## src/rtl/perf_event_monitor.sv

```systemverilog
// Performance event monitor: per-channel saturating event counters plus a cycle
// counter, with freeze/auto-stop control, snapshot shadows and a registered read port.
module perf_event_monitor #(
    parameter int NUM_CNT     = 4,
    parameter int CNT_W       = 32,
    parameter int CYCLE_LIMIT = 0,
    parameter int SEL_W       = 3
) (
    input  logic               clk_i,
    input  logic               rst_i,
    input  logic               start_i,
    input  logic [NUM_CNT-1:0] event_i,
    input  logic               freeze_i,
    input  logic               clear_i,
    input  logic               snap_i,
    input  logic [SEL_W-1:0]   sel_i,
    output logic [CNT_W-1:0]   rd_data_o,
    output logic [CNT_W-1:0]   cycle_o,
    output logic [NUM_CNT:0]   ovf_o,
    output logic [1:0]         state_o,
    output logic               done_o
);

    typedef enum logic [1:0] {
        S_IDLE   = 2'd0,
        S_RUN    = 2'd1,
        S_FROZEN = 2'd2,
        S_DONE   = 2'd3
    } state_e;

    localparam logic [CNT_W-1:0] MAX_VAL = '1;
    localparam logic [CNT_W-1:0] ONE     = CNT_W'(1);
    localparam logic [CNT_W-1:0] LIMIT   = CNT_W'(CYCLE_LIMIT);

    // Index NUM_CNT of the counter/shadow arrays is the cycle counter.
    state_e             state_q, state_d;
    logic [CNT_W-1:0]   cnt_q    [NUM_CNT+1];
    logic [CNT_W-1:0]   cnt_d    [NUM_CNT+1];
    logic [CNT_W-1:0]   shadow_q [NUM_CNT+1];
    logic [CNT_W-1:0]   shadow_d [NUM_CNT+1];
    logic [NUM_CNT:0]   ovf_q, ovf_d;
    logic [CNT_W-1:0]   rd_data_q, rd_data_d;
    logic [NUM_CNT:0]   hit;
    logic               count_en;

    assign hit = {1'b1, event_i};

    always_comb begin
        state_d   = state_q;
        cnt_d     = cnt_q;
        shadow_d  = shadow_q;
        ovf_d     = ovf_q;
        rd_data_d = '0;
        count_en  = 1'b0;

        case (state_q)
            S_IDLE:   if (start_i) state_d = S_RUN;
            S_RUN:    if (freeze_i) state_d = S_FROZEN;
                      else count_en = 1'b1;
            S_FROZEN: if (!freeze_i) state_d = S_RUN;
            default:  state_d = S_DONE;
        endcase

        // Saturate instead of wrapping; a hit while saturated is what flags overflow.
        if (count_en) begin
            for (int k = 0; k <= NUM_CNT; k++) begin
                if (hit[k]) begin
                    if (cnt_q[k] == MAX_VAL) ovf_d[k] = 1'b1;
                    else                     cnt_d[k] = cnt_q[k] + ONE;
                end
            end
            if ((CYCLE_LIMIT != 0) && (cnt_d[NUM_CNT] == LIMIT)) state_d = S_DONE;
        end

        // Shadows take the pre-increment values so a snapshot is edge-consistent.
        if (snap_i) shadow_d = cnt_q;

        for (int k = 0; k <= NUM_CNT; k++) begin
            if (sel_i == SEL_W'(k)) rd_data_d = shadow_q[k];
        end

        if (clear_i) begin
            state_d   = S_IDLE;
            cnt_d     = '{default: '0};
            shadow_d  = '{default: '0};
            ovf_d     = '0;
            rd_data_d = '0;
        end
    end

    always_ff @(posedge clk_i) begin
        if (rst_i) begin
            state_q   <= S_IDLE;
            cnt_q     <= '{default: '0};
            shadow_q  <= '{default: '0};
            ovf_q     <= '0;
            rd_data_q <= '0;
        end else begin
            state_q   <= state_d;
            cnt_q     <= cnt_d;
            shadow_q  <= shadow_d;
            ovf_q     <= ovf_d;
            rd_data_q <= rd_data_d;
        end
    end

    assign rd_data_o = rd_data_q;
    assign cycle_o   = cnt_q[NUM_CNT];
    assign ovf_o     = ovf_q;
    assign state_o   = state_q;
    assign done_o    = (state_q == S_DONE);

endmodule

```

## config.mk

```make
export PLATFORM = ihp-sg13g2
export DESIGN_NAME = perf_event_monitor
export DESIGN_NICKNAME = d
export VERILOG_FILES = /design/src/rtl/perf_event_monitor.sv
export SDC_FILE = /design/constraint.sdc
export NUM_CORES = 1
export LEC_CHECK = 0
export BUFFER_PORTS_ARGS = -buffer_cell sg13g2_buf_1
export CAP_MARGIN = 20
export CORE_ASPECT_RATIO = 2
export CORE_MARGIN = 17
export CORE_UTILIZATION = 50
export DETAILED_ROUTE_END_ITERATION = 16
export HOLD_SLACK_MARGIN = 0.15
export PLACE_DENSITY_LB_ADDON = 0.08
export SLEW_MARGIN = 20
export SYNTH_ARGS = -nofsm -noshare
export SYNTH_HDL_FRONTEND = slang
export SYNTH_SLANG_ARGS = --single-unit
```

## constraint.sdc

```tcl
create_clock -name clk_i -period 2.9 [get_ports clk_i]
set_input_delay 0.87 -clock clk_i [delete_from_list [all_inputs] [get_ports clk_i]]
set_output_delay 0.87 -clock clk_i [all_outputs]
set_load 0.01 [all_outputs]
```

======== Yosys cells after proc, flatten, opt, wreduce, memory -nomap -nowiden ========
Index checks and enable logic that the tools add are counted.
operators by class
  add/sub/neg operators ................... 5
  $mul .................................... 0
  divide/modulo/power cells ............... 0
  magnitude comparators ................... 0
  eq/ne operators ......................... 15
  shift operators ......................... 0
  muxes and demuxes ....................... 11
  bitwise gates (word level) .............. 5
  reductions and logical operators ........ 14
operators with widths
  cell                                                                    number
  32-bit by 1-bit adder with 32-bit output (second input constant)        5
  32-bit equality test (second input constant)                            5
  32-bit two-way mux                                                      5
  3-bit AND reduction                                                     9
  3-bit by 2-bit equality test with 1-bit output (second input constant)  2
  2-bit two-way mux                                                       3
  2-bit != test (second input constant)                                   3
  2-bit case mux with 3 select lines                                      1
  1-bit inverter                                                          5
  2-bit equality test (second input constant)                             2
  2-bit AND reduction                                                     2
  3-bit by 1-bit equality test with 1-bit output (second input constant)  1
  3-bit equality test (second input constant)                             1
  3-bit logical NOT                                                       1
  2-bit by 1-bit equality test with 1-bit output (second input constant)  1
  2-bit logical NOT                                                       1
  1-bit two-way mux                                                       2
  2-bit OR reduction                                                      1
word-level totals
  flip-flop bits (word level) ............. 359
  latch bits .............................. 0
  memory bits (writable) .................. 0
  bits in read-only memories .............. 0
  input port bits ......................... 13
  logic and storage cells ................. 67
  memories kept ........................... 0

======== Depth between registers and ports, before layout ========
Gate-level depths: netlist of the first run.
  word-level depth ........................ 6
  mapped depth ............................ 10
  gate-level depth less buffers ........... 5

======== Worst setup path before layout of the first run ========
Ideal clock, no wire load.
  kind .................................... input -> register
  start point ............................. input port freeze_i
  end point ............................... register cnt_q[112] in the netlist's numbering
  library setup time ...................... 0.122 ns
  data arrival time ....................... 1.837 ns
  required time ........................... 2.778 ns
  path slack .............................. 0.941 ns
  cell stages on the path ................. 9
  cell sequence ........................... buf_2 nor2b_1 buf_1 and2_1 buf_2 nand4_1 buf_2 nor4_1 mux2_1
between the ends
  cells in the longest elaborated chain, start to end .. 3
RTL lines
  item                                  line  source
  from (decl)                           13    input logic freeze_i,
  1-bit two-way mux                     58    S_RUN: if (freeze_i) state_d = S_FROZEN;
  1-bit two-way mux                     56    case (state_q)
  3-bit AND reduction (no source line)  -
  to (signal assigned)                  100   cnt_q <= cnt_d;
  to (decl)                             37    logic [CNT_W-1:0] cnt_q [NUM_CNT+1];
Every way passes these cells.
A chain may end at the register's enable or synchronous reset.

======== Final worst setup path of the first run ========
  start point ............................. input port freeze_i
  end point ............................... register cnt_q[80] in the netlist's numbering
The elaborated chain is that of the path after synthesis.

==> impl_results.md, run 1 <==
* CP Capture Type: register
* Worst endpoint data arrival time at 2.32 ns
* Synthesized netlist cell count at 2224
* Vias at 15800
* I/O Pins at 85
* Max-cap violations at 0
* Least-Margin Pin Slew at 0.704 ns
* Grt ovf at 0
* Top-count cell post-synth: dfrbpq_1
* Clock Pin Slew Worst Setup and Hold Paths at 0.03 ns
* Share of layout cells above drive strength 1 at 0.0370
* Clk root buf: buf_16
* Critical Path, Cell by Cell: buf_1 -> inv_2 -> nand3_1 -> or4_1 -> buf_1 -> buf_1 -> or3_1 -> a21oi_1
* RSZ-0062 raised after global routing: no
* Commonest cells in the netlist: dfrbpq_1, a21oi_1, nand2_1
* CTS sink cnt at 359
* Worst-path maximum fanout at 8
* Die X at 223 microns
* Syn avg cell area at 16.0 sq um
* Final Wtd Congestion at 0.507
* Max-slew violations at 0
* Count of cell types in the netlist at 38
* Area of the mapped netlist at 0.0355 sq mm
* Max-fanout violation count at 0
* Internal reg-to-reg setup slack at 0.87 ns
* Number of hold buffers added after CTS at 0
* Wl on Metal2 at 44.7 mm
* Layout area overhead at 11.7%
* Starting Density at 0.505
* #FFs+latches synth at 359
* Post-DRT Antenna Nets at 0
* Core area at 0.0704 sq mm
* Post-CTS Setup Repair Bufs at 0
* CTS Buffer Depth at 3
* H-Tree Depth at 3
* Synth top area cells: dfrbpq_1, a21oi_1, mux2_1, nand2_1, nand2b_1
* Crit path kind: in2reg
* Die Y at 411 microns
* Largest net degree at the start of global routing at 9
* ANT cells at 0
* IO buf count at 84
* Post_cts resized at 0
* GR Layer Usage Metal3 at 0.137
* DP HPWL at 60.9 mm
* Metal4 Wirelength at 3.84 mm
* Number of CTS-inserted buffers at 54
* P per Cell Area at 287 mW/mm^2
* Tapcell count at 0
* Max stage delay on crit path at 0.33 ns
* Initial antenna violation count at 0
* Cell taking the most area after synthesis: dfrbpq_1
* Vias/cell at 6.17
* Outcome: finished, final reports clean
* Skew final at 0.00667 ns
* GRT Max-Usage Layer: Metal2
* CTS tree: built
* Metal2 usage at 0.307
* First-pass GRT wire length at 114 mm
* Crit share post-route at 0.749
* Slowest stage cell, crit path: or4_1
* Metal3 WL post-DR at 27.1 mm
* Fmax at 0.461 GHz
* Final Critical Period at 2.17 ns
* Final Setup Violations at 0
* Min-Delay Path Class: reg2reg
* Leak at 2070 nW
* Wire per inst at 29.5 microns
* Top-area cell type share of the netlist area at 0.495
* GR Util Metal4 at 0.00521
* Row count at 99
* Final Hold Viols at 0
* YS warnings at 1
* DRC viols at 0
* Hold WS at 0.291 ns
* CP Data Required Time at 3.05 ns
* Initial DRC count at 1119
* Placed cell area at 0.0371 sq mm
* Most used cell, CP: buf_1
* VDD IR-drop max at 11800 uV
* Die ar. at 0.0915 sq mm
* Ys flop type: dfrbpq_1
* Sequential area share after synthesis at 0.495
* DRT Pass-1 Iters at 5
* Clock latency at the later pin of the worst-skew pair at 0.28 ns
* Total track usage at 0.108
* Detailed Route WL at 75.7 mm
* Nets at 2578
* Setup TNS at 0 ns
* Vias in the first global route at 15500
* Worst setup SP type: primary input
* Worst rel slew slack at 0.719
* Design area at 0.0397 sq mm
* Layout Utilization at 0.564
-- cell families (layout without fill, tap and decap cells) --
logic type	Yosys count	in the layout	synth area share
AOI/OAI and AO/OA	428	428	0.112
xor gates and xnor gates	2	2	0.000817
buffers and inverters	389	374	0.0934
DFF	359	359	0.495
muxes	104	104	0.0531
other	1	359	0.000204
and+or+nand+nor	941	941	0.245
-- worst paths after layout --
| path | startpoint | endpoint | cells past startpoint |
|---|---|---|---|
| max | freeze_i | cnt_q[80] | 8 |
| min | ovf_o[1] | ovf_o[1] | 2 |
| max reg2reg | state_o[0] | cnt_q[80] | 7 |
| min reg2reg | ovf_o[1] | ovf_o[1] | 2 |
-- registers in the layout, summed over array words and instances, names as in the netlist --
register   cells
rd_data_o     32
state_o        2
shadow_q     160
ovf_o          5
cnt_q        128
cycle_o       32
-- stage by stage --
stage	total power, mW	setup WS (ns)	instances
final	11.4	0.729	2567
after global routing	11.6	0.696	2567
after CTS	11.4	0.783	2567
after detailed placement	7.06	0.449	2509
after global placement	7.06	0.483	2509
after floorplan	6.98	0.941	2582
-- layout make-up --
type | instances | area, sq um
Multi-Input combinational cell | 1475 | 14600
Timing Repair Buffer | 268 | 2020
Sequential cell | 359 | 17600
Clock buffer | 57 | 2590
Clock inverter | 1 | 5.44
Fill cell | 3926 | 30700
Tie cell | 359 | 2610
Inverter | 48 | 263
-- worst max-delay path, delay by kind of cell --
kind,cells,cell delay [ns]
AO/OA/AOI/OAI,1,0.07
AND/OR/NAND/NOR,3,0.73
buffers and inverters,4,0.65
-- metal layers --
layer / share of wire / vias up
Metal1: - / 8067
Metal2: 0.59 / 7288
Metal4: 0.051 / 6
Metal5: 0.00069 / -
Metal3: 0.36 / 473
-- layout by cell type (no fill, tap or decap), types with 61 or more instances in the layout --
master | netlist | routed
dfrbpq_1 | 359 | 359
nand2_1 | 221 | 221
nor2_1 | 126 | 126
o21ai_1 | 86 | 86
buf_1 | 196 | 253
nand2b_1 | 170 | 170
a21oi_1 | 286 | 286
mux2_1 | 104 | 104
nor3_1 | 61 | 61
tiehi | 1 | 359
and2_1 | 66 | 66
-- power breakdown --
| part | total, mW | internal, mW | switching [mW] |
|---|---|---|---|
| Sequential | 6.71 | 6.71 | 0.00209 |
| Combinational | 0.302 | 0.0947 | 0.207 |
| Clock | 4.36 | 2.86 | 1.50 |
No activity file was read; power rests on OpenSTA's default activity.
==> run 2, diff against run 1 <==
==> constraint.sdc (replaced) <==
create_clock -name clk_i -period 1.9 [get_ports clk_i]
set_input_delay 0.57 -clock clk_i [delete_from_list [all_inputs] [get_ports clk_i]]
set_output_delay 0.57 -clock clk_i [all_outputs]
set_load 0.01 [all_outputs]
==> run 2 against run 1 <==
Net effect: final area up 2.4%; die area unchanged; via count up 2.3%; core utilization up 1.4 points; final cell count up 3.3%; flip-flop and latch count unchanged; clock skew up 0.00089 ns; combinational power up 68%; largest cell class unchanged; sequential share of layout area down 1.0 points; worst hold slack worse by 0.0032 ns.
==> impl_results.md, run 2 (synthesized netlist as in run 1, its figures left out) <==
* Post-CTS Setup Repair Bufs at 0 (unchanged)
* GRT Max-Usage Layer: Metal2
* Crit path kind: in2reg
* CP Capture Type: register
* Worst setup SP type: primary input
* Worst rel slew slack at 0.831 (+0.112)
* Clk root buf: buf_16
* Vias/cell at 6.11 (-0.94%)
* Max-cap violations at 0 (unchanged)
* Max-slew violations at 0 (unchanged)
* Post-DRT Antenna Nets at 0 (unchanged)
* Min-Delay Path Class: reg2reg
* Final Hold Viols at 0 (unchanged)
* Detailed Route WL at 76.2 mm (+0.60%)
* Metal2 usage at 0.308 (+0.00148)
* Die X at 223 microns (unchanged)
* IO buf count at 84 (unchanged)
* Metal3 WL post-DR at 27.4 mm (+1.1%)
* DRC viols at 0 (unchanged)
* First-pass GRT wire length at 116 mm (+1.4%)
* Die ar. at 0.0915 sq mm (unchanged)
* Crit path buf inv count at 4 (unchanged)
* GR Util Metal4 at 0.00728 (+0.00207)
* Fillers at 3845 (-2.1%)
* Cell Count, Final, Fillers Out at 2652 (+3.3%)
* Worst setup startpoint: freeze_i
* Slowest stage cell, crit path: and4_1
* Critical R2R Launch: cnt_q[33]
* Number of CTS-inserted buffers at 54 (unchanged)
* Post_cts resized at 0 (unchanged)
* CP delay by family, top: simple AND/OR/NAND/NOR gates
* I/O Pins at 85 (unchanged)
* Grt ovf at 0 (unchanged)
* Max stage delay on crit path at 0.22 ns (-0.11 ns)
* Critical Path, Cell by Cell: buf_1 -> buf_4 -> nor2b_1 -> buf_8 -> and4_1 -> nand3_1 -> buf_4 -> nor3_1 -> mux2_1
* Share of layout cells above drive strength 1 at 0.0532 (+0.0162)
* Most used cell, CP: buf_4
* Final Critical Period at 1.71 ns
* Max FFs per register at 160 (unchanged)
* VDD IR-drop max at 6400 uV (-46%)
* Hold WS at 0.288 ns (-0.00322 ns)
* Nets at 2663 (+3.3%)
* CTS tree: built
* Core area at 0.0704 sq mm (unchanged)
* Least-Margin Pin Slew at 0.423 ns (-0.281 ns)
* GR Layer Usage Metal3 at 0.139 (+0.00186)
* Tapcell count at 0 (unchanged)
* Row count at 99 (unchanged)
* Final Setup Violations at 0 (unchanged)
* RSZ-0062 raised after global routing: no
* CTS sink cnt at 359 (unchanged)
* Layout area overhead at 14.4%
* Worst-path maximum fanout at 5 (-3)
* Clock latency at the later pin of the worst-skew pair at 0.28 ns (about the same)
* Metal4 Wirelength at 4.18 mm (+9.0%)
* Outcome: finished, final reports clean
* CP Data Required Time at 2.06 ns (-0.99 ns)
* DRT Pass-1 Iters at 5 (unchanged)
* Crit share post-route at 0.901
* Initial DRC count at 1079 (-3.6%)
* Skew final at 0.00756 ns (+0.000887 ns)
* P per Cell Area at 429 mW/mm^2 (+50%)
* Worst endpoint data arrival time at 1.88 ns (-0.44 ns)
* Post-Place Cells at 2594 (+3.4%)
* Largest net degree at the start of global routing at 9 (unchanged)
* Registers with the most flip-flops: shadow_q: 160 flops, cnt_q: 128 flops
* Final WS setup at 0.188 ns (-0.541 ns)
* ANT cells at 0 (unchanged)
* Worst min-delay path startpoint: ovf_o[1]
* Number of hold buffers added after CTS at 0 (unchanged)
* Fmax at 0.584 GHz
* H-Tree Depth at 3 (unchanged)
* Final Wtd Congestion at 0.477 (-5.7%)
* Die Y at 411 microns (unchanged)
* Max-fanout violation count at 0 (unchanged)
* CTS Buffer Depth at 3 (unchanged)
* Leak at 2030 nW (-1.9%)
* Wire per inst at 28.7 microns (-2.6%)
* Wl on Metal2 at 44.6 mm (-0.31%)
* Most frequent cells in the layout: dfrbpq_1, tiehi, buf_1
* DP HPWL at 61.4 mm (+0.80%)
* Vias at 16200 (+2.3%)
* Setup Slack @ Placement at -0.127 ns (-0.576 ns)
* Starting Density at 0.505 (unchanged)
* Total track usage at 0.110 (+0.00132)
* Clock Pin Slew Worst Setup and Hold Paths at 0.02 ns (about the same)
* Initial antenna violation count at 0 (unchanged)
* Largest reg by FF count: shadow_q
* Vias in the first global route at 15800 (+2.4%)
## run 2: changes by cell type in the layout (fill, tap and decap cells not counted), sizes merged
| cell | change |
|---|---|
| buf | +85 |
## run 2: worst register-to-register path: cells and delay by family (launching register included)
family | cells | stage delay [ns]
AOI/OAI and AO/OA | 2 | 0.17
and+or+nand+nor | 3 | 0.80
buffers and inverters | 2 | 0.32
DFF | 1 | 0.24
## run 2: final timing paths
check	end	slack, ns	cells after the start
setup / recovery	cnt_q[121]	0.19	9
hold / removal	ovf_o[1]	0.29	2
setup reg to reg	cnt_q[36]	0.22	7
hold reg to reg	ovf_o[1]	0.29	2
## run 2: layout make-up
| cell class | instances | area, sq um | area share |
|---|---|---|---|
| Inverter | 48 | 263 | 0.00647 |
| Timing Repair Buffer | 353 | 2980 | 0.0733 |
| Sequential cell | 359 | 17600 | 0.433 |
| Tie cell | 359 | 2610 | 0.0641 |
| Clock inverter | 1 | 5.44 | 0.000134 |
| Clock buffer | 57 | 2590 | 0.0636 |
| Multi-Input combinational cell | 1475 | 14600 | 0.360 |
## run 2: per-layer routing
| layer | up-vias | part of all wire |
|---|---|---|
| Metal4 | 2 | 0.055 |
| Metal3 | 486 | 0.36 |
| Metal5 | - | 0.00013 |
| Metal1 | 8247 | - |
| Metal2 | 7470 | 0.59 |
## run 2: metrics by stage
stage / total power, mW / TNS (ns) / utilization / cell area, sq um
finish: 17.4 / 0 / 0.577 / 40700
global route: 17.8 / 0 / 0.577 / 40700
CTS: 17.5 / 0 / 0.577 / 40700
detailed placement: 10.8 / -1.00 / 0.541 / 38100
global placement: 10.8 / -0.800 / 0.541 / 38100
floorplan: 10.7 / 0 / - / 38100
## run 2: power breakdown
group	internal, mW	switching (mW)
Sequential	10.2	0.00315
Combinational	0.184	0.324
Clock	4.36	2.32
Total	14.8	2.64
